This run uses the ASAP7 PDK with modified .lib files. The gates' delay, capacitance and power values were changed, so the results differ from those of the original ASAP7. The other PDK files (.lef, .gds, wire RC) are unchanged.

==> src/rtl/pwm_seq.sv <==
// Command sequencer for one PWM channel: turns host commands into single-cycle
// register writes and runs autonomous compare-value ramps toward a target.
module pwm_seq #(
    parameter int W = 16
) (
    input  logic         clk,
    input  logic         rst,
    input  logic         cmd_valid,
    output logic         cmd_ready,
    input  logic [1:0]   cmd_op,
    input  logic [W-1:0] cmd_data,
    input  logic [W-1:0] cmd_step,
    input  logic [W-1:0] cmd_interval,
    input  logic         cmd_abort,
    output logic [W-1:0] pwm_d,
    output logic [1:0]   pwm_sel,
    output logic         busy,
    output logic [W-1:0] cur_cmp
);

    typedef enum logic [1:0] {IDLE, WRITE, RAMP_WAIT, RAMP_WRITE} state_t;

    localparam logic [1:0] OP_SET_TOP  = 2'd0;
    localparam logic [1:0] OP_SET_CMP  = 2'd1;
    localparam logic [1:0] OP_RAMP_CMP = 2'd2;
    localparam logic [1:0] SEL_NONE    = 2'd0;
    localparam logic [1:0] SEL_CMP     = 2'd1;
    localparam logic [1:0] SEL_TOP     = 2'd2;
    localparam logic [1:0] SEL_CNT     = 2'd3;
    localparam logic [W-1:0] ONE       = W'(1);

    state_t       state, state_nx;
    logic [W-1:0] timer, timer_nx;
    logic [W-1:0] target, target_nx;
    logic [W-1:0] step, step_nx;
    logic [W-1:0] interval, interval_nx;
    logic [W-1:0] pwm_d_nx, cur_cmp_nx;
    logic [1:0]   pwm_sel_nx;
    logic [W:0]   up_gap, down_gap;
    logic [W-1:0] ramp_next;

    assign cmd_ready = (state == IDLE) && !rst;
    assign busy      = (state != IDLE);

    // Gaps are one bit wider so the clamp to target can never overshoot or wrap.
    always_comb begin
        up_gap   = {1'b0, target} - {1'b0, cur_cmp};
        down_gap = {1'b0, cur_cmp} - {1'b0, target};
        if (cur_cmp < target)
            ramp_next = (up_gap <= {1'b0, step}) ? target : cur_cmp + step;
        else
            ramp_next = (down_gap <= {1'b0, step}) ? target : cur_cmp - step;
    end

    always_ff @(posedge clk) begin
        if (rst) begin
            state    <= IDLE;
            timer    <= '0;
            target   <= '0;
            step     <= '0;
            interval <= '0;
            pwm_d    <= '0;
            pwm_sel  <= SEL_NONE;
            cur_cmp  <= '0;
        end else begin
            state    <= state_nx;
            timer    <= timer_nx;
            target   <= target_nx;
            step     <= step_nx;
            interval <= interval_nx;
            pwm_d    <= pwm_d_nx;
            pwm_sel  <= pwm_sel_nx;
            cur_cmp  <= cur_cmp_nx;
        end
    end

    always_comb begin
        state_nx    = state;
        timer_nx    = timer;
        target_nx   = target;
        step_nx     = step;
        interval_nx = interval;
        pwm_d_nx    = pwm_d;
        pwm_sel_nx  = SEL_NONE;
        cur_cmp_nx  = cur_cmp;
        case (state)
            IDLE: begin
                if (cmd_valid && cmd_ready) begin
                    case (cmd_op)
                        OP_SET_TOP: begin
                            pwm_sel_nx = SEL_TOP;
                            pwm_d_nx   = cmd_data;
                            state_nx   = WRITE;
                        end
                        OP_SET_CMP: begin
                            pwm_sel_nx = SEL_CMP;
                            pwm_d_nx   = cmd_data;
                            cur_cmp_nx = cmd_data;
                            state_nx   = WRITE;
                        end
                        OP_RAMP_CMP: begin
                            target_nx   = cmd_data;
                            step_nx     = (cmd_step == '0) ? ONE : cmd_step;
                            interval_nx = cmd_interval;
                            if (cmd_data != cur_cmp) begin
                                timer_nx = cmd_interval;
                                state_nx = RAMP_WAIT;
                            end
                        end
                        default: begin
                            pwm_sel_nx = SEL_CNT;
                            pwm_d_nx   = cmd_data;
                            state_nx   = WRITE;
                        end
                    endcase
                end
            end
            WRITE: state_nx = IDLE;
            RAMP_WAIT: begin
                if (cmd_abort) begin
                    state_nx = IDLE;
                end else if (timer == '0) begin
                    pwm_sel_nx = SEL_CMP;
                    pwm_d_nx   = ramp_next;
                    cur_cmp_nx = ramp_next;
                    state_nx   = RAMP_WRITE;
                end else begin
                    timer_nx = timer - ONE;
                end
            end
            RAMP_WRITE: begin
                if (cmd_abort || (cur_cmp == target)) begin
                    state_nx = IDLE;
                end else begin
                    timer_nx = interval;
                    state_nx = RAMP_WAIT;
                end
            end
            default: state_nx = IDLE;
        endcase
    end

endmodule

==> config.mk <==
export PLATFORM = asap7
export DESIGN_NAME = pwm_seq
export DESIGN_NICKNAME = d
export VERILOG_FILES = /design/src/rtl/pwm_seq.sv
export SDC_FILE = /design/constraint.sdc
export NUM_CORES = 1
export LEC_CHECK = 0
export BUFFER_PORTS_ARGS = -buffer_cell BUFx3_ASAP7_75t_R
export CAP_MARGIN = 30
export CORE_MARGIN = 1.2
export CORE_UTILIZATION = 35
export CORNER = WC
export CTS_CLUSTER_DIAMETER = 15
export DETAILED_ROUTE_END_ITERATION = 10
export PLACE_DENSITY = 0.54
export SYNTH_ARGS = -nofsm -noshare
export SYNTH_HDL_FRONTEND = slang
export SYNTH_SLANG_ARGS = --single-unit
export WC_NLDM_LIB_FILES = /design/modified/asap7sc7p5t_AO_RVT_SS_nldm_211120.lib /design/modified/asap7sc7p5t_INVBUF_RVT_SS_nldm_220122.lib /design/modified/asap7sc7p5t_OA_RVT_SS_nldm_211120.lib /design/modified/asap7sc7p5t_SIMPLE_RVT_SS_nldm_211120.lib /design/modified/asap7sc7p5t_SEQ_RVT_SS_nldm_220123.lib
==> constraint.sdc <==
# times in ps, capacitances in fF
create_clock -name clk -period 1370 [get_ports clk]
set_input_delay 137 -clock clk [delete_from_list [all_inputs] [get_ports clk]]
set_output_delay 137 -clock clk [all_outputs]
set_load 1 [all_outputs]
==> asap7_excerpts/config.mk <==
# From asap7/config.mk (excerpt)
# The design's config.mk overrides what is set with ?=.
export DONT_USE_CELLS          = *x1p*_ASAP7* *xp*_ASAP7*
export DONT_USE_CELLS          += SDF* ICG*
export IO_PLACER_H             ?= M4
export IO_PLACER_V             ?= M5
export MIN_ROUTING_LAYER       ?= M2
export MIN_CLK_ROUTING_LAYER   ?= M4
export MAX_ROUTING_LAYER       ?= M7
==> asap7_excerpts/tech.lef <==
# From asap7/lef/asap7_tech_1x_201209.lef (excerpt)
LAYER M1
  TYPE ROUTING ;
  DIRECTION VERTICAL ;
  PITCH 0.036 ;
  WIDTH 0.018 ;
END M1
LAYER M2
  TYPE ROUTING ;
  DIRECTION HORIZONTAL ;
  WIDTH 0.018 ;
  PITCH 0.045 0.036 ;
END M2
LAYER M3
  TYPE ROUTING ;
  DIRECTION VERTICAL ;
  PITCH 0.036 ;
  WIDTH 0.018 ;
END M3
LAYER M4
  TYPE ROUTING ;
  DIRECTION HORIZONTAL ;
  PITCH 0.048 ;
  WIDTH 0.024 ;
END M4
LAYER M5
  TYPE ROUTING ;
  DIRECTION VERTICAL ;
  PITCH 0.048 ;
  WIDTH 0.024 ;
END M5
LAYER M6
  TYPE ROUTING ;
  DIRECTION HORIZONTAL ;
  PITCH 0.064 ;
  WIDTH 0.032 ;
END M6
LAYER M7
  TYPE ROUTING ;
  DIRECTION VERTICAL ;
  PITCH 0.064 ;
  WIDTH 0.032 ;
  TYPE ROUTING ;
  DIRECTION VERTICAL ;
END M7
# From asap7/lef/asap7sc7p5t_28_R_1x_220121a.lef (excerpt)
SITE asap7sc7p5t
  CLASS CORE ;
  SIZE 0.054 BY 0.270 ;
END asap7sc7p5t
==> asap7_excerpts/setRC.tcl <==
# From asap7/setRC.tcl (excerpt)
# Resistance in kohm and capacitance in fF, per um of wire. Final timing uses extracted values instead.
set_layer_rc -layer M2 -resistance 4.62311E-02 -capacitance 1.84542E-01
set_layer_rc -layer M3 -resistance 3.63251E-02 -capacitance 1.53955E-01
set_layer_rc -layer M4 -resistance 2.03083E-02 -capacitance 1.89434E-01
set_layer_rc -layer M5 -resistance 1.93005E-02 -capacitance 1.71593E-01
set_layer_rc -layer M6 -resistance 1.18619E-02 -capacitance 1.76146E-01
set_layer_rc -layer M7 -resistance 1.25311E-02 -capacitance 1.47030E-01
set_wire_rc -signal -resistance 3.23151E-02 -capacitance 1.73323E-01
set_wire_rc -clock -resistance 5.13971E-02 -capacitance 1.44549E-01
==> asap7_excerpts/modified/cells.lib <==
/* Modified .lib (not the original ASAP7 values) */
/* Excerpt of the modified library that the flow read. It holds, for a selection of cell families,
   the type with the most total area after synthesis of run 1. It also covers part of the worst
   setup path after layout of run 1. Some of that path's arcs have their delay table, with only the
   index points near the path's slews and loads. Where several tables fit an arc's edges, the
   slowest sets its delay; tables that set no delay on this path are left out. Further tables are
   examples, with their first few index points only. All files have the units and conditions of the
   first. Everything else is left out. */
/* /design/modified/asap7sc7p5t_AO_RVT_SS_nldm_211120.lib (modified) */
library (asap7sc7p5t_AO_RVT_SS_nldm_211120) {
  delay_model : table_lookup;
  capacitive_load_unit (1,ff);
  leakage_power_unit : "1pW";
  time_unit : "1ps";
  voltage_unit : "1V";
  nom_voltage : 0.63;
  lu_table_template (delay_template_7x7_x1) {
    variable_1 : input_net_transition;
    variable_2 : total_output_net_capacitance;
  }
  cell (AO21x1_ASAP7_75t_R) {
    area : 0.08748;
    leakage_power () {
      value : 2712.47;
    }
    pin (Y) {
      direction : output;
      function : "(A1 * A2) + (B)";
      timing () {
        related_pin : "B";
        timing_sense : positive_unate;
        timing_type : combinational;
        when : "(!A1 * A2)";
        cell_fall (delay_template_7x7_x1) {
          index_1 ("20, 40, 80");
          index_2 ("0.72, 1.44");
          values ( \
            "38.7398, 43.8825", \
            "43.9642, 49.1096", \
            "51.5042, 57.0226" \
          );
        }
      }
    }
    pin (A1) {
      direction : input;
      capacitance : 0.478491;
      rise_capacitance : 0.478491;
      fall_capacitance : 0.471566;
    }
    pin (A2) {
      direction : input;
      capacitance : 0.491274;
      rise_capacitance : 0.491053;
      fall_capacitance : 0.491274;
    }
    pin (B) {
      direction : input;
      capacitance : 0.492101;
      rise_capacitance : 0.488567;
      fall_capacitance : 0.492101;
    }
  }
}
/* /design/modified/asap7sc7p5t_INVBUF_RVT_SS_nldm_220122.lib (modified) */
library (asap7sc7p5t_INVBUF_RVT_SS_nldm_211120) {
  lu_table_template (delay_template_7x7_x1) {
    variable_1 : input_net_transition;
    variable_2 : total_output_net_capacitance;
  }
  cell (BUFx2_ASAP7_75t_R) {
    area : 0.0729;
    leakage_power () {
      value : 2715.7;
    }
    pin (Y) {
      direction : output;
      function : "A";
    }
    pin (A) {
      direction : input;
      capacitance : 0.48624;
      rise_capacitance : 0.48624;
      fall_capacitance : 0.48612;
    }
  }
  cell (BUFx3_ASAP7_75t_R) {
    area : 0.08748;
    pin (Y) {
      direction : output;
      function : "A";
      timing () {
        related_pin : "A";
        timing_sense : positive_unate;
        timing_type : combinational;
        cell_rise (delay_template_7x7_x1) {
          index_1 ("20, 40, 80, 160");
          index_2 ("5.76, 11.52, 23.04");
          values ( \
            "61.2422, 81.8594, 122.302", \
            "72.1932, 92.7957, 133.293", \
            "88.5481, 109.308, 149.661", \
            "111.524, 132.195, 172.765" \
          );
        }
      }
    }
    pin (A) {
      direction : input;
      capacitance : 0.564199;
      rise_capacitance : 0.56415;
      fall_capacitance : 0.564199;
    }
  }
  cell (INVx1_ASAP7_75t_R) {
    area : 0.04374;
    leakage_power () {
      value : 1485.03;
    }
    pin (Y) {
      direction : output;
      function : "!A";
      timing () {
        related_pin : "A";
        timing_sense : negative_unate;
        timing_type : combinational;
        cell_rise (delay_template_7x7_x1) {
          index_1 ("20, 40, 80, 160");
          index_2 ("0.72, 1.44, 2.88, 5.76");
          values ( \
            "19.6209, 25.8372, 37.8171, 61.5374", \
            "26.0163, 34.6058, 47.6085, 71.3974", \
            "34.4816, 46.4419, 64.402, 90.9947", \
            "45.1632, 61.7407, 86.8358, 124.125" \
          );
        }
      }
    }
    pin (A) {
      direction : input;
      capacitance : 0.538252;
      rise_capacitance : 0.538252;
      fall_capacitance : 0.537644;
    }
  }
}
/* /design/modified/asap7sc7p5t_OA_RVT_SS_nldm_211120.lib (modified) */
library (asap7sc7p5t_OA_RVT_SS_nldm_211120) {
  lu_table_template (delay_template_7x7_x1) {
    variable_1 : input_net_transition;
    variable_2 : total_output_net_capacitance;
  }
  power_lut_template (power_template_7x7_x1) {
    variable_1 : input_transition_time;
    variable_2 : total_output_net_capacitance;
  }
  cell (OA211x2_ASAP7_75t_R) {
    area : 0.11664;
    leakage_power () {
      value : 2424.3;
    }
    pin (Y) {
      direction : output;
      function : "(A1 * B * C) + (A2 * B * C)";
      internal_power () {
        related_pin : "C";
        when : "(!A1 * A2 * B)";
        rise_power (power_template_7x7_x1) {
          index_1 ("5, 10");
          index_2 ("1.44, 2.88, 5.76");
          values ( \
            "0.102385, 0.105068, 0.108883", \
            "0.101903, 0.104594, 0.108445" \
          );
        }
      }
    }
    pin (A1) {
      direction : input;
      capacitance : 0.543022;
      rise_capacitance : 0.540065;
      fall_capacitance : 0.543022;
    }
    pin (A2) {
      direction : input;
      capacitance : 0.577684;
      rise_capacitance : 0.577684;
      fall_capacitance : 0.577144;
    }
    pin (B) {
      direction : input;
      capacitance : 0.43793;
      rise_capacitance : 0.43793;
      fall_capacitance : 0.431922;
    }
    pin (C) {
      direction : input;
      capacitance : 0.450187;
      rise_capacitance : 0.450187;
      fall_capacitance : 0.441923;
    }
  }
  cell (OA21x2_ASAP7_75t_R) {
    area : 0.10206;
    pin (Y) {
      direction : output;
      function : "(A1 * B) + (A2 * B)";
      timing () {
        related_pin : "A1";
        timing_sense : positive_unate;
        timing_type : combinational;
        cell_fall (delay_template_7x7_x1) {
          index_1 ("40, 80, 160");
          index_2 ("1.44, 2.88");
          values ( \
            "66.0583, 73.8615", \
            "77.4632, 85.7089", \
            "94.157, 102.589" \
          );
        }
      }
    }
    pin (A1) {
      direction : input;
      capacitance : 0.615606;
      rise_capacitance : 0.609997;
      fall_capacitance : 0.615606;
    }
    pin (A2) {
      direction : input;
      capacitance : 0.651509;
      rise_capacitance : 0.651509;
      fall_capacitance : 0.650574;
    }
    pin (B) {
      direction : input;
      capacitance : 0.63793;
      rise_capacitance : 0.63793;
      fall_capacitance : 0.630656;
    }
  }
}
/* /design/modified/asap7sc7p5t_SIMPLE_RVT_SS_nldm_211120.lib (modified) */
library (asap7sc7p5t_SIMPLE_RVT_SS_nldm_211120) {
  lu_table_template (delay_template_7x7_x1) {
    variable_1 : input_net_transition;
    variable_2 : total_output_net_capacitance;
  }
  power_lut_template (power_template_7x7_x1) {
    variable_1 : input_transition_time;
    variable_2 : total_output_net_capacitance;
  }
  cell (AND2x2_ASAP7_75t_R) {
    area : 0.08748;
    leakage_power () {
      value : 3319.94;
    }
    pin (Y) {
      direction : output;
      function : "(A * B)";
      timing () {
        related_pin : "A";
        timing_sense : positive_unate;
        timing_type : combinational;
        cell_rise (delay_template_7x7_x1) {
          index_1 ("5, 10");
          index_2 ("1.44, 2.88, 5.76");
          values ( \
            "27.765, 33.3322, 43.1376", \
            "29.1641, 34.7286, 44.5409" \
          );
        }
      }
    }
    pin (A) {
      direction : input;
      capacitance : 0.460921;
      rise_capacitance : 0.460921;
      fall_capacitance : 0.450269;
    }
    pin (B) {
      direction : input;
      capacitance : 0.5051;
      rise_capacitance : 0.504585;
      fall_capacitance : 0.5051;
    }
  }
  cell (FAx1_ASAP7_75t_R) {
    area : 0.20412;
    pin (CON) {
      direction : output;
      function : "(!A * !B) + (!A * !CI) + (!B * !CI)";
      timing () {
        related_pin : "A";
        timing_sense : negative_unate;
        timing_type : combinational;
        when : "(!B * CI)";
        cell_fall (delay_template_7x7_x1) {
          index_1 ("40, 80, 160");
          index_2 ("0.72, 1.44, 2.88");
          values ( \
            "37.5037, 45.5076, 61.1243", \
            "47.4054, 56.8653, 74.0356", \
            "61.7197, 73.8567, 94.3278" \
          );
        }
      }
    }
    pin (SN) {
      direction : output;
      function : "(A * B * !CI) + (A * !B * CI) + (!A * B * CI) + (!A * !B * !CI)";
    }
    pin (A) {
      direction : input;
      capacitance : 1.44602;
      rise_capacitance : 1.44602;
      fall_capacitance : 1.44318;
    }
    pin (B) {
      direction : input;
      capacitance : 1.5822;
      rise_capacitance : 1.58133;
      fall_capacitance : 1.5822;
    }
    pin (CI) {
      direction : input;
      capacitance : 1.20065;
      rise_capacitance : 1.19669;
      fall_capacitance : 1.20065;
    }
  }
  cell (MAJx2_ASAP7_75t_R) {
    area : 0.13122;
    leakage_power () {
      value : 4143.6;
    }
    pin (Y) {
      direction : output;
      function : "(A * B) + (A * C) + (B * C)";
    }
    pin (A) {
      direction : input;
      capacitance : 0.478057;
      rise_capacitance : 0.477811;
      fall_capacitance : 0.478057;
    }
    pin (B) {
      direction : input;
      capacitance : 0.899758;
      rise_capacitance : 0.892534;
      fall_capacitance : 0.899758;
    }
    pin (C) {
      direction : input;
      capacitance : 0.759054;
      rise_capacitance : 0.759054;
      fall_capacitance : 0.757586;
    }
  }
  cell (NAND2x1_ASAP7_75t_R) {
    area : 0.08748;
    leakage_power () {
      value : 1213.68;
    }
    pin (Y) {
      direction : output;
      function : "(!A) + (!B)";
      timing () {
        related_pin : "B";
        timing_sense : negative_unate;
        timing_type : combinational;
        cell_rise (delay_template_7x7_x1) {
          index_1 ("5, 10, 20, 40");
          index_2 ("0.72, 1.44");
          values ( \
            "11.8794, 16.5797", \
            "13.4027, 18.1568", \
            "16.8461, 21.4269", \
            "22.1813, 28.2122" \
          );
        }
      }
    }
    pin (A) {
      direction : input;
      capacitance : 1.02664;
      rise_capacitance : 1.02664;
      fall_capacitance : 0.990586;
    }
    pin (B) {
      direction : input;
      capacitance : 1.02613;
      rise_capacitance : 1.02603;
      fall_capacitance : 1.02613;
    }
  }
  cell (NOR2x1_ASAP7_75t_R) {
    area : 0.08748;
    leakage_power () {
      value : 2718.59;
    }
    pin (Y) {
      direction : output;
      function : "(!A * !B)";
      timing () {
        related_pin : "A";
        timing_sense : negative_unate;
        timing_type : combinational;
        cell_rise (delay_template_7x7_x1) {
          index_1 ("5, 10, 20");
          index_2 ("0.72, 1.44, 2.88");
          values ( \
            "16.7336, 22.3138, 33.3522", \
            "18.6922, 24.3137, 35.3975", \
            "22.0826, 27.7462, 38.8974" \
          );
        }
      }
    }
    pin (A) {
      direction : input;
      capacitance : 1.11884;
      rise_capacitance : 1.08658;
      fall_capacitance : 1.11884;
    }
    pin (B) {
      direction : input;
      capacitance : 1.13723;
      rise_capacitance : 1.13723;
      fall_capacitance : 1.13518;
    }
  }
  cell (OR3x1_ASAP7_75t_R) {
    area : 0.08748;
    leakage_power () {
      value : 1466.12;
    }
    pin (Y) {
      direction : output;
      function : "(A) + (B) + (C)";
      timing () {
        related_pin : "A";
        timing_sense : positive_unate;
        timing_type : combinational;
        cell_rise (delay_template_7x7_x1) {
          index_1 ("5, 10");
          index_2 ("0.72, 1.44");
          values ( \
            "23.486, 29.4358", \
            "25.6151, 31.5942" \
          );
        }
      }
    }
    pin (A) {
      direction : input;
      capacitance : 0.571146;
      rise_capacitance : 0.571146;
      fall_capacitance : 0.570377;
    }
    pin (B) {
      direction : input;
      capacitance : 0.531339;
      rise_capacitance : 0.524481;
      fall_capacitance : 0.531339;
    }
    pin (C) {
      direction : input;
      capacitance : 0.531881;
      rise_capacitance : 0.52259;
      fall_capacitance : 0.531881;
    }
  }
  cell (XNOR2x2_ASAP7_75t_R) {
    area : 0.16038;
    leakage_power () {
      value : 6527.12;
    }
    pin (Y) {
      direction : output;
      function : "(A * B) + (!A * !B)";
      internal_power () {
        related_pin : "B";
        when : "!A";
        rise_power (power_template_7x7_x1) {
          index_1 ("5, 10, 20");
          index_2 ("1.44, 2.88");
          values ( \
            "0.292247, 0.296417", \
            "0.289573, 0.293655", \
            "0.286935, 0.291041" \
          );
        }
      }
    }
    pin (A) {
      direction : input;
      capacitance : 1.05556;
      rise_capacitance : 1.05461;
      fall_capacitance : 1.05556;
    }
    pin (B) {
      direction : input;
      capacitance : 1.00479;
      rise_capacitance : 1.00479;
      fall_capacitance : 0.905168;
    }
  }
  cell (XOR2x2_ASAP7_75t_R) {
    area : 0.16038;
    pin (Y) {
      direction : output;
      function : "(A * !B) + (!A * B)";
      timing () {
        related_pin : "B";
        timing_sense : positive_unate;
        timing_type : combinational;
        when : "!A";
        cell_fall (delay_template_7x7_x1) {
          index_1 ("20, 40");
          index_2 ("1.44, 2.88, 5.76");
          values ( \
            "46.8572, 52.8146, 62.4452", \
            "52.2355, 58.2082, 67.8354" \
          );
        }
      }
    }
    pin (A) {
      direction : input;
      capacitance : 0.991288;
      rise_capacitance : 0.916703;
      fall_capacitance : 0.991288;
    }
    pin (B) {
      direction : input;
      capacitance : 1.05435;
      rise_capacitance : 1.05435;
      fall_capacitance : 1.04499;
    }
  }
}
/* /design/modified/asap7sc7p5t_SEQ_RVT_SS_nldm_220123.lib (modified) */
library (asap7sc7p5t_SEQ_RVT_SS_nldm_220123) {
  lu_table_template (delay_template_7x7) {
    variable_1 : input_net_transition;
    variable_2 : total_output_net_capacitance;
  }
  power_lut_template (passive_power_template_7x1) {
    variable_1 : input_transition_time;
  }
  cell (DFFHQNx1_ASAP7_75t_R) {
    area : 0.2916;
    leakage_power () {
      value : 5981.66;
    }
    pin (QN) {
      direction : output;
      function : "IQN";
      timing () {
        related_pin : "CLK";
        timing_sense : non_unate;
        timing_type : rising_edge;
        cell_fall (delay_template_7x7) {
          index_1 ("40, 80, 160, 320");
          index_2 ("1.44, 2.88, 5.76");
          values ( \
            "98.4572, 112.85, 133.812", \
            "110.151, 124.538, 145.497", \
            "126.522, 140.948, 161.909", \
            "149.585, 163.921, 184.943" \
          );
        }
      }
    }
    pin (CLK) {
      direction : input;
      capacitance : 0.473436;
      rise_capacitance : 0.473361;
      fall_capacitance : 0.473436;
      internal_power () {
        when : "(!D * !QN)";
        fall_power (passive_power_template_7x1) {
          index_1 ("5, 10, 20");
          values ( \
            "0.460328, 0.458183, 0.454004" \
          );
        }
      }
    }
    pin (D) {
      direction : input;
      capacitance : 0.55621;
      rise_capacitance : 0.55621;
      fall_capacitance : 0.549776;
    }
    ff (IQN,IQNN) {
      clocked_on : "CLK";
      next_state : "!D";
    }
  }
}
# results with the modified .lib
# [The excerpt's cells in the synthesized netlist of run 1]
[synth_cell_usage] lib_cell="DFFHQNx1" count=100 total_area_um2=29.160
[synth_cell_usage] lib_cell="OA211x2" count=109 total_area_um2=12.714
[synth_cell_usage] lib_cell="XNOR2x2" count=73 total_area_um2=11.708
[synth_cell_usage] lib_cell="NAND2x1" count=100 total_area_um2=8.748
[synth_cell_usage] lib_cell="AND2x2" count=73 total_area_um2=6.386
[synth_cell_usage] lib_cell="OA21x2" count=62 total_area_um2=6.328
[synth_cell_usage] lib_cell="BUFx2" count=82 total_area_um2=5.978
[synth_cell_usage] lib_cell="XOR2x2" count=37 total_area_um2=5.934
[synth_cell_usage] lib_cell="AO21x1" count=63 total_area_um2=5.511
[synth_cell_usage] lib_cell="MAJx2" count=31 total_area_um2=4.068
[synth_cell_usage] lib_cell="INVx1" count=89 total_area_um2=3.893
[synth_cell_usage] lib_cell="NOR2x1" count=36 total_area_um2=3.149
[synth_cell_usage] lib_cell="OR3x1" count=29 total_area_um2=2.537
[synth_cell_usage] lib_cell="FAx1" count=8 total_area_um2=1.633
[synth_cell_usage] lib_cell="BUFx3" count=5 total_area_um2=0.437
[synth_cell_usage] lib_cell="types not in the excerpt (30)" count=287 total_area_um2=36.989
[synth_cell_usage] lib_cell="total" count=1184 total_area_um2=145.173

# [Worst setup path after layout of run 1, arc by arc]
# Extracted parasitics: loads include the wires, and delays are computed at the effective capacitance, not at the whole load.
[layout_path_start] kind="register to register" launch_clk_at_ps=183.4
[layout_path_arcs] lib_cell="DFFHQNx1" arc="CLK to QN" edges="rise to fall" input_wire_delay_ps=0.0 input_slew_ps=81.3 load_cap_fF=4.83 cell_delay_ps=138.8
[layout_path_arcs] lib_cell="INVx1" arc="A to Y" edges="fall to rise" input_wire_delay_ps=0.3 input_slew_ps=84.3 load_cap_fF=2.18 cell_delay_ps=56.7
[layout_path_arcs] lib_cell="BUFx3" arc="A to Y" edges="rise to rise" input_wire_delay_ps=0.1 input_slew_ps=69.3 load_cap_fF=6.82 cell_delay_ps=87.7
[layout_path_arcs] lib_cell="FAx1" arc="A to CON" edges="rise to fall" input_wire_delay_ps=0.5 input_slew_ps=65.8 load_cap_fF=1.82 cell_delay_ps=57.2
[layout_path_arcs] lib_cell="AO21x1" arc="B to Y" edges="fall to fall" input_wire_delay_ps=0.0 input_slew_ps=73.6 load_cap_fF=1.03 cell_delay_ps=52.6
[layout_path_arcs] lib_cell="AO22x1" arc="B1 to Y" edges="fall to fall" input_wire_delay_ps=0.1 input_slew_ps=24.3 load_cap_fF=0.66 cell_delay_ps=47.0
[layout_path_arcs] lib_cell="INVx1" arc="A to Y" edges="fall to rise" input_wire_delay_ps=0.0 input_slew_ps=21.7 load_cap_fF=1.31 cell_delay_ps=25.4
[layout_path_arcs] lib_cell="FAx1" arc="CI to CON" edges="rise to fall" input_wire_delay_ps=0.1 input_slew_ps=32.1 load_cap_fF=2.20 cell_delay_ps=51.5
[layout_path_arcs] lib_cell="MAJx2" arc="C to Y" edges="fall to fall" input_wire_delay_ps=0.2 input_slew_ps=98.4 load_cap_fF=0.55 cell_delay_ps=72.0
[layout_path_arcs] lib_cell="AO21x1" arc="B to Y" edges="fall to fall" input_wire_delay_ps=0.0 input_slew_ps=21.3 load_cap_fF=1.39 cell_delay_ps=43.8
[layout_path_arcs] lib_cell="OA211x2" arc="B to Y" edges="fall to fall" input_wire_delay_ps=0.1 input_slew_ps=28.6 load_cap_fF=2.73 cell_delay_ps=97.7
[layout_path_arcs] lib_cell="OA21x2" arc="A1 to Y" edges="fall to fall" input_wire_delay_ps=0.7 input_slew_ps=48.4 load_cap_fF=0.51 cell_delay_ps=63.4
[layout_path_arcs] lib_cell="AO221x1" arc="C to Y" edges="fall to fall" input_wire_delay_ps=0.0 input_slew_ps=20.3 load_cap_fF=2.11 cell_delay_ps=64.0
[layout_path_arcs] lib_cell="AO221x1" arc="B2 to Y" edges="fall to fall" input_wire_delay_ps=0.3 input_slew_ps=39.7 load_cap_fF=0.68 cell_delay_ps=56.4
[layout_path_arcs] lib_cell="OA211x2" arc="B to Y" edges="fall to fall" input_wire_delay_ps=0.1 input_slew_ps=21.7 load_cap_fF=2.02 cell_delay_ps=89.7
[layout_path_arcs] lib_cell="MAJx2" arc="C to Y" edges="fall to fall" input_wire_delay_ps=0.2 input_slew_ps=40.5 load_cap_fF=0.85 cell_delay_ps=59.5
[layout_path_arcs] lib_cell="MAJx2" arc="C to Y" edges="fall to fall" input_wire_delay_ps=0.1 input_slew_ps=24.8 load_cap_fF=1.13 cell_delay_ps=55.7
[layout_path_arcs] lib_cell="XOR2x2" arc="B to Y" edges="fall to fall" input_wire_delay_ps=0.1 input_slew_ps=24.8 load_cap_fF=1.35 cell_delay_ps=47.8
[layout_path_arcs] lib_cell="NAND2x1" arc="B to Y" edges="fall to rise" input_wire_delay_ps=0.2 input_slew_ps=19.4 load_cap_fF=0.76 cell_delay_ps=16.9
[layout_path_arcs] lib_cell="AO21x1" arc="A1 to Y" edges="rise to rise" input_wire_delay_ps=0.1 input_slew_ps=30.4 load_cap_fF=1.98 cell_delay_ps=43.5
[layout_path_arcs] lib_cell="AO32x1" arc="B1 to Y" edges="rise to rise" input_wire_delay_ps=0.4 input_slew_ps=39.3 load_cap_fF=0.66 cell_delay_ps=48.2
[layout_path_end] arrival_ps=1462.5 required_time_ps=1531.4 slack_ps=68.9

# results with the modified .lib
==> results of run 1 <==
final timing paths:
check / from / endpoint / slack, ps / cells after the start
worst min-delay path: cmd_op[0] / pwm_sel[1] / 18 / 3
worst min register to register: pwm_d[3] / pwm_d[3] / 98 / 1
worst max-delay path: cur_cmp[1] / pwm_d[15] / 69 / 20
worst max register to register: cur_cmp[1] / pwm_d[15] / 69 / 20
cell families (layout without fill, tap and decap cells):
| logic type | count (synthesis) | after routing |
|---|---|---|
| AOI/OAI and AO/OA | 398 | 398 |
| and+or+nand+nor | 343 | 343 |
| buffers and inverters | 189 | 246 |
| xor gates and xnor gates | 115 | 115 |
| DFF | 100 | 100 |
| adders and majority gates | 39 | 39 |
final cells by class:
| class | count | share of cell area (%) |
|---|---|---|
| Clock buffer | 10 | 0.6619 |
| Clock inverter | 6 | 0.8484 |
| Inverter | 95 | 2.769 |
| Multi-Input combinational cell | 895 | 66.78 |
| Sequential cell | 100 | 18.66 |
| Tap cell | 148 | 2.760 |
| Timing Repair Buffer | 135 | 7.524 |
cell usage in the layout (no fill, tap or decap), drive strengths merged, types with 10 or more instances in the layout:
cell type,instances
AOI21,18
XOR2,37
MAJ,31
AO21,63
AO221,27
OR2,28
BUF,145
AO22,25
OA21,62
DFFHQN,100
NAND2,100
OAI21,20
AO211,10
OR3,29
AND3,37
NAND3,10
INV,98
AO32,21
NOR2,36
AND2,73
OA211,109
AND4,17
XNOR2,78
layer usage:
metal	track usage (%)	vias up
M1	-	4320
M6	0	0
M4	2.260	98
M5	1.538	0
M7	0	-
M3	19.38	722
M2	23.55	6749
sequential cells by signal (all words and copies together), names as in the netlist:
register	count
state	2
cur_cmp	16
step	16
timer	16
target	16
pwm_d	16
interval	16
pwm_sel	2
where the power goes:
| part | internal (mW) | total [mW] | switching (mW) |
|---|---|---|---|
| registers | 0.0740 | 0.0794 | 0.00487 |
| clock network | 0.0141 | 0.0422 | 0.0281 |
| logic | 0.0610 | 0.133 | 0.0695 |
| total | 0.149 | 0.255 | 0.102 |
worst max-delay path: cells and delay by family, from the launching register on:
family,cells,cell delay [ps]
DFF,1,139
adders and majority gates,5,296
AOI/OAI and AO/OA,10,606
and+or+nand+nor,1,17
buffers and inverters,3,170
xor gates and xnor gates,1,48
what timing repair did:
action	in CTS	in global routing
endpoints found under the hold margin	6	7
hold buffers	4	7
setup endpoints to repair	0	16
gates resized for setup	0	1
==> flow_metrics.tcl, run 1 <==
set metrics [dict create \
    outcome "finished clean" \
    slowest_delay_ps 139 \
    synth-simple-area-share_pct 21.59 \
    top_layer "M5" \
    power_per_cell_area_nw_per_um2 1629 \
    dpl_worst_slack_ps 52.94 \
    ys_ff_latch 100 \
    timing.final.crit_period_ps 1301 \
    nFillCells 2002 \
    postCtsSetupBuffers 0 \
    synthTopCellsByArea "DFFHQNx1, OA211x2, XNOR2x2, NAND2x1, AND2x2" \
    relSlewSlack_pct 20.23 \
    area_growth_pct 7.723 \
    power_mw 0.2548 \
    worstSkewPairLatency_ps 186 \
    synthTopCellsByCount "OA211x2, DFFHQNx1, NAND2x1" \
    route.detailed.drc 0 \
    cp-end-kind "flip-flop" \
    drv_slew 0 \
    cp-start-kind "flip-flop" \
    start_util_pct 35.79 \
    fin_skew_ps 15.49 \
    worst_hold_slack_ps 17.87 \
    grt_max_degree 52 \
    via_per_inst 8.559 \
    syn_nets 1246 \
    hp-class "in -> reg" \
    ys_seq_area_share_pct 20.09 \
    fmax_mhz 768.6 \
    ys_warn_count 1 \
    max_cap_viol_count 0 \
    core.rowCount 74 \
    totalWireLength_um 4209 \
    cts_sinks 100 \
    wl_m3_um 2036 \
    core_um2 405.7 \
    grt_pass1_wl_um 6148 \
    place_area_um2 153.2 \
    finalCritPeriodShare_pct 94.97 \
    syn_inst 1184 \
    cpMaxStageDelayCell "DFFHQNx1" \
    ir_worst_vdd_uv 482.4 \
    synthAdderAreaFrac_pct 3.927 \
    grt_overflow 0 \
    path_class "reg -> reg" \
    antenna_cells 0 \
    rsz0062_at_grt "false" \
    design_area_um2 156.4 \
    dp_hpwl_um 3285 \
    fin_cells 1389 \
    placed_cells 1362 \
    final_nets 1298 \
    gp_congestion 0.5957 \
    yosys.cell_count.top_type "OA211x2" \
    seqCellArea_um2 29.17 \
    wl_per_cell_um 3.030 \
    crit_fanout 6 \
    netlist_area_um2 145.2 \
    synth_xor_area_share_pct 12.75 \
    syn_avg_cell_area_um2 0.1226 \
    cts_root_buf "BUFx4" \
    utilization_pct 38.55 \
    synth_ff_type "DFFHQNx1" \
    multiInputGateArea_um2 104.4 \
    cts-htree-levels 3 \
    die_w_um 22.77 \
    portBuffers 89 \
    setup_viol 0 \
    drtIter0Drc 343 \
    synth-compound-area-share_pct 33.62 \
    cts_buffers 9 \
    grt_usage_pct 9.655 \
    cts_tree "done" \
    wl_m4_um 358 \
    setup_ws_ps 68.88 \
    finalSetupTns_ps 0 \
    die_area_um2 518.3 \
    arrival_ps 1462 \
    synth_top_area_share_pct 20.09 \
    required_ps 1531 \
    synth_cell_types 45 \
    yosysTopAreaCell "DFFHQNx1" \
    die_y_um 22.77 \
    io-pin-count 90 \
    async_flop_share_pct 0 \
    wl_m2_um 1733 \
    hold_violations 0 \
    num_vias 11890 \
    ant_nets 0 \
    synth_comb_area_leader "compound AO/OA/AOI/OAI gates" \
    crit_chain "INVx1 > BUFx3 > FAx1 > AO21x1 > AO22x1 > INVx1 > FAx1 > MAJx2 > AO21x1 > OA211x2 > OA21x2 > AO221x1 > AO221x1 > OA211x2 > MAJx2 > MAJx2 > XOR2x2 > NAND2x1 > AO21x1 > AO32x1" \
    grt_pass1_vias 10120 \
    tightest_slew_ps 255.3 \
    path_clk_slew_ps 81 \
    drt_pass1_iterations 6 \
    drive_above_1_share_pct 48.75 \
    clock_path_buffers 2 \
    leakage_nw 3212 \
]
Note: power is estimated with default switching activity, not from simulation.
==> run 2: changes to the inputs <==
--- a/config.mk
+++ b/config.mk
@@ -7,12 +7,14 @@
 export LEC_CHECK = 0
 export BUFFER_PORTS_ARGS = -buffer_cell BUFx3_ASAP7_75t_R
 export CAP_MARGIN = 30
+export CELL_PAD_IN_SITES_DETAIL_PLACEMENT = 1
+export CELL_PAD_IN_SITES_GLOBAL_PLACEMENT = 1
 export CORE_MARGIN = 1.2
-export CORE_UTILIZATION = 35
+export CORE_UTILIZATION = 29
 export CORNER = WC
 export CTS_CLUSTER_DIAMETER = 15
 export DETAILED_ROUTE_END_ITERATION = 10
-export PLACE_DENSITY = 0.54
+export PLACE_DENSITY = 0.56
 export SYNTH_ARGS = -nofsm -noshare
 export SYNTH_HDL_FRONTEND = slang
 export SYNTH_SLANG_ARGS = --single-unit
# results with the modified .lib
==> run 2 against run 1 <==
Critical path depth down 6. Clock skew down 5.0 ps. Sequential share of layout area about the same. Fmax up 1.0%. Die area up 18%. Critical endpoint is now cur_cmp[14]. Largest power group unchanged.
==> flow_metrics.tcl, run 2 (synthesized netlist as in run 1, its figures left out) <==
set metrics [dict create \
    slowest_delay_ps 136 \
    placed_cells 1377 \
    core.rowCount 82 \
    grt_max_degree 62 \
    p_int_mw 0.1554 \
    final_nets 1286 \
    route.detailed.drc 0 \
    wl_per_cell_um 3.274 \
    drv_slew 0 \
    cp-start-kind "flip-flop" \
    die_y_um 24.77 \
    cts_root_buf "BUFx8" \
    holdPathStages 3 \
    power_mw 0.2624 \
    start_util_pct 29.40 \
    final_cell_mix "BUFx3, OA211x2, NAND2x1" \
    arrival_ps 1410 \
    rsz0062_at_grt "false" \
    holdCritStartpoint "cmd_op[1]" \
    grt_pass1_vias 10550 \
    path_clk_slew_ps 51 \
    place_area_um2 153.5 \
    outcome "finished clean" \
    dp_hpwl_um 3586 \
    cts_sinks 100 \
    ir_worst_vdd_uv 555.9 \
    max_cap_viol_count 0 \
    cpMaxStageDelayCell "OA211x2" \
    gp_congestion 0.6059 \
    cts-htree-levels 3 \
    power_frac_comb_pct 50.8 \
    hold_violations 0 \
    die_w_um 24.77 \
    totalWireLength_um 4560 \
    fin_skew_ps 10.47 \
    grt_usage_pct 8.791 \
    drtIter0Drc 307 \
    worstSkewPairLatency_ps 149 \
    final_common_cell "BUFx3" \
    fmax_mhz 776.3 \
    path_common_cell "OA211x2" \
    hp-class "in -> reg" \
    path_class "reg -> reg" \
    num_vias 11760 \
    grt_overflow 0 \
    ant_nets 0 \
    drive_above_1_share_pct 48.25 \
    core_um2 493.8 \
    grt_pass1_wl_um 6584 \
    r2r_setup_slack_ps 82 \
    tightest_slew_ps 230.9 \
    leakage_nw 3208 \
    dpl_worst_slack_ps 31.06 \
    design_area_um2 156.6 \
    io-pin-count 90 \
    setup_viol 0 \
    timing.final.crit_period_ps 1288 \
    setup_ws_ps 81.83 \
    portBuffers 89 \
    finalCritPeriodShare_pct 94.03 \
    swShare_pct 39.57 \
    drt_pass1_iterations 4 \
    die_area_um2 613.8 \
    area_growth_pct 7.864 \
    via_per_inst 8.445 \
    required_ps 1492 \
    cp-end-kind "flip-flop" \
    cts-hold-fix-buffers 0 \
    worst_r2r_path_depth 14 \
    hold_end "pwm_sel[1]" \
    clock_path_buffers 2 \
    antenna_cells 0 \
    pwr-share-seq_pct 30.0 \
    cts_tree "done" \
    r2r-end "cur_cmp[14]" \
    relSlewSlack_pct 27.84 \
    crit_chain "INVx1 > FAx1 > MAJx2 > OA211x2 > OA31x2 > OA21x2 > OA21x2 > OA21x2 > OA211x2 > OA31x2 > OA211x2 > NOR2x2 > AO221x1 > OA211x2" \
    clockPowerShare_pct 19.2 \
    cts_buffers 9 \
    power_per_cell_area_nw_per_um2 1676 \
    fin_cells 1393 \
    switching_power_mw 0.1039 \
    crit_fanout 13 \
    finalSetupTns_ps 0 \
    r2r_start "cur_cmp[1]" \
]
==> run 2: metrics by stage <==
| step | hold slack (ps) | utilization [%] |
|---|---|---|
| floorplan | 95.29 | - |
| global placement | 99.81 | 31.10 |
| detailed placement | 98.14 | 31.10 |
| CTS | 38.36 | 31.70 |
| global route | 33.12 | 31.71 |
| finish | 42.89 | 31.71 |
==> run 2: timing repair <==
item	CTS	global route
endpoints found under the setup margin	0	20
resized for setup	0	1
setup buffers	0	0
==> run 2: how the worst max path moves through the flow <==
stage,startpoint,endpoint,slack (ps),cells past startpoint
2_1_floorplan,cur_cmp[1],cur_cmp[0],130,15
3_3_place_gp,cur_cmp[1],pwm_d[14],42,14
3_5_place_dp,cur_cmp[1],cur_cmp[14],31,14
4_1_cts,cur_cmp[1],cur_cmp[14],20,14
5_1_grt,cur_cmp[1],pwm_d[15],34,20
6_report,cur_cmp[1],cur_cmp[14],82,14
==> run 2: worst max-delay path, delay by kind of cell, from the launching register on <==
family / cells / cell delay [ps]
AO/OA/AOI/OAI: 10 / 815
adder cells (fa/ha/maj): 2 / 148
flip-flops: 1 / 130
AND/OR/NAND/NOR: 1 / 105
buffers and inverters: 1 / 56
==> run 2: final cells by class <==
cell class	count	area, um2
Inverter	95	4.330
Sequential cell	100	29.17
Timing Repair Buffer	123	10.88
Clock buffer	9	1.575
Fill cell	2681	337.2
Multi-Input combinational cell	895	104.4
Tap cell	164	4.782
Clock inverter	7	1.414
==> run 2: metal layers <==
layer | wire length, um | share of wire (%) | up-vias | track usage (%)
M1 | - | - | 4300 | -
M2 | 2010 | 44 | 6853 | 21.43
M3 | 2222 | 49 | 524 | 17.98
M4 | 250 | 5.5 | 87 | 1.513
M5 | 77 | 1.7 | 0 | 1.494
M6 | 0 | 0 | 0 | 0
M7 | 0 | 0 | - | 0
==> run 2: power groups by stage <==
stage | Clock (mW) | Sequential (mW) | Combinational (mW)
2_1_floorplan | 0 | 0.0793 | 0.112
3_3_place_gp | 0 | 0.0819 | 0.132
3_5_place_dp | 0 | 0.0819 | 0.132
4_1_cts | 0.0513 | 0.0789 | 0.133
5_1_grt | 0.0540 | 0.0792 | 0.139
6_report | 0.0503 | 0.0789 | 0.133
==> run 3: changes to the inputs <==
--- a/config.mk
+++ b/config.mk
@@ -9,6 +9,7 @@
 export CAP_MARGIN = 30
 export CELL_PAD_IN_SITES_DETAIL_PLACEMENT = 1
 export CELL_PAD_IN_SITES_GLOBAL_PLACEMENT = 1
+export CORE_ASPECT_RATIO = 1.5
 export CORE_MARGIN = 1.2
 export CORE_UTILIZATION = 29
 export CORNER = WC
# results with the modified .lib
==> run 3 against run 2 <==
Final cell count grew 2.5%. Routed wire length down 0.44%. Core utilization is 0.20 points higher. Via count shrank 2.4%. Non-clock buffer count unchanged. Sequential cell count unchanged. Clock power down 6.2%. Sequential power is essentially flat. Fmax decreased by 0.67%. Setup slack got worse by 8.7 ps. Largest power group unchanged.
==> flow_metrics.tcl, run 3 (synthesized netlist as in run 1, its figures left out) <==
set metrics [dict create \
    gp_congestion 0.5951 \
    outcome "finished clean" \
    fin_skew_ps 11.09 \
    grt_overflow 0 \
    dp_hpwl_um 3661 \
    postCtsSetupBuffers 0 \
    cts_tree "done" \
    timing.final.crit_period_ps 1297 \
    cts_sinks 100 \
    finalSetupTns_ps 0 \
    die_y_um 29.80 \
    cp_top_family "compound AO/OA/AOI/OAI gates" \
    wl_per_cell_um 3.179 \
    core.rowCount 100 \
    num_vias 11490 \
    placed_cells 1413 \
    fmax_mhz 771.1 \
    die_area_um2 615.9 \
    antenna_cells 0 \
    totalWireLength_um 4540 \
    final_nets 1286 \
    cts-hold-fix-buffers 0 \
    grt_pass1_wl_um 6567 \
    place_area_um2 154.6 \
    tightest_slew_ps 243.1 \
    die_w_um 20.67 \
    power_mw 0.2597 \
    drtIter0Drc 209 \
    max_cap_viol_count 0 \
    grt_pass1_vias 10570 \
    path_class "reg -> reg" \
    start_util_pct 29.55 \
    path_clk_slew_ps 52 \
    utilization_pct 31.91 \
    setup_ws_ps 73.15 \
    setup_viol 0 \
    route.detailed.drc 0 \
    ir_worst_vdd_uv 423.0 \
    ant_nets 0 \
    dpl_worst_slack_ps 87.20 \
    worstSkewPairLatency_ps 146 \
    portBuffers 89 \
    finalCritPeriodShare_pct 94.66 \
    design_area_um2 156.8 \
    slowest_delay_ps 149 \
    required_ps 1490 \
    worst_hold_slack_ps 46.63 \
    power_per_cell_area_nw_per_um2 1657 \
    crit_fanout 12 \
    arrival_ps 1417 \
    drt_pass1_iterations 4 \
    hold_violations 0 \
    clock_path_buffers 2 \
    grt_usage_pct 8.679 \
    cp-end-kind "flip-flop" \
    cts-htree-levels 3 \
    area_growth_pct 8.004 \
    cpMaxStageDelayCell "DFFHQNx1" \
    cts_buffers 9 \
    relSlewSlack_pct 24.04 \
    rsz0062_at_grt "false" \
    crit_chain "INVx3 > AND2x2 > FAx1 > MAJx2 > OA211x2 > OA31x2 > NOR3x1 > OA21x2 > OA21x2 > OA211x2 > OA31x2 > OA211x2 > NOR2x1 > AO221x1 > OA211x2" \
    path_common_cell "OA211x2" \
    core_um2 491.3 \
    fin_cells 1428 \
    drive_above_1_share_pct 48.05 \
    drv_slew 0 \
    final_common_cell "BUFx3" \
    final_cell_mix "BUFx3, OA211x2, NAND2x1" \
    cts_root_buf "BUFx8" \
    leakage_nw 3193 \
    critPathBufInv 1 \
    cp-start-kind "flip-flop" \
    grt_max_degree 54 \
    io-pin-count 90 \
    hp-class "in -> reg" \
    cts.repair.resized 0 \
    via_per_inst 8.043 \
]
==> run 3: cell count changes in the layout (fill, tap and decap cells not counted), sizes merged <==
| cell | delta |
|---|---|
| CKINVDC | -3 |
| BUF | +2 |
==> run 3: power breakdown <==
group / internal (mW) / total [mW] / switching, mW
combinational: 0.0613 / 0.133 / 0.0694
clock: 0.0211 / 0.0472 / 0.0260
sequential: 0.0737 / 0.0792 / 0.00505
==> run 3: layout make-up <==
type                       instances  area, um2
tap                              200      5.832
clock buffer                      11      1.808
sequential                       100      29.17
inverter                          95      4.316
timing repair buffer             123      10.94
multi-input combinational        895      104.4
fill                            2777      334.6
clock inverter                     4     0.3499
==> run 3: final timing paths <==
kind / start / to / slack, ps / cells past startpoint
worst max-delay path: cur_cmp[0] / cur_cmp[14] / 73 / 15
worst min-delay path: cmd_op[1] / pwm_sel[1] / 47 / 3
worst max register to register: cur_cmp[0] / cur_cmp[14] / 73 / 15
worst min register to register: pwm_d[8] / pwm_d[8] / 103 / 1
==> run 3: per-layer routing <==
metal | global-route usage, % | up-vias | wire length, um
M4 | 1.443 | 75 | 214
M3 | 20.47 | 478 | 2507
M1 | - | 4299 | -
M2 | 17.81 | 6633 | 1712
M6 | 0 | 0 | 0
M5 | 1.748 | 0 | 105
M7 | 0 | - | 0
==> run 3: worst reg2reg max path: stages (launching register included) <==
cell and delay [ps]:
DFFHQNx1 149, INVx3 44, AND2x2 44, FAx1 59
MAJx2 83, OA211x2 87, OA31x2 83, NOR3x1 52
OA21x2 77, OA21x2 62, OA211x2 88, OA31x2 72
OA211x2 92, NOR2x1 114, AO221x1 99, OA211x2 67
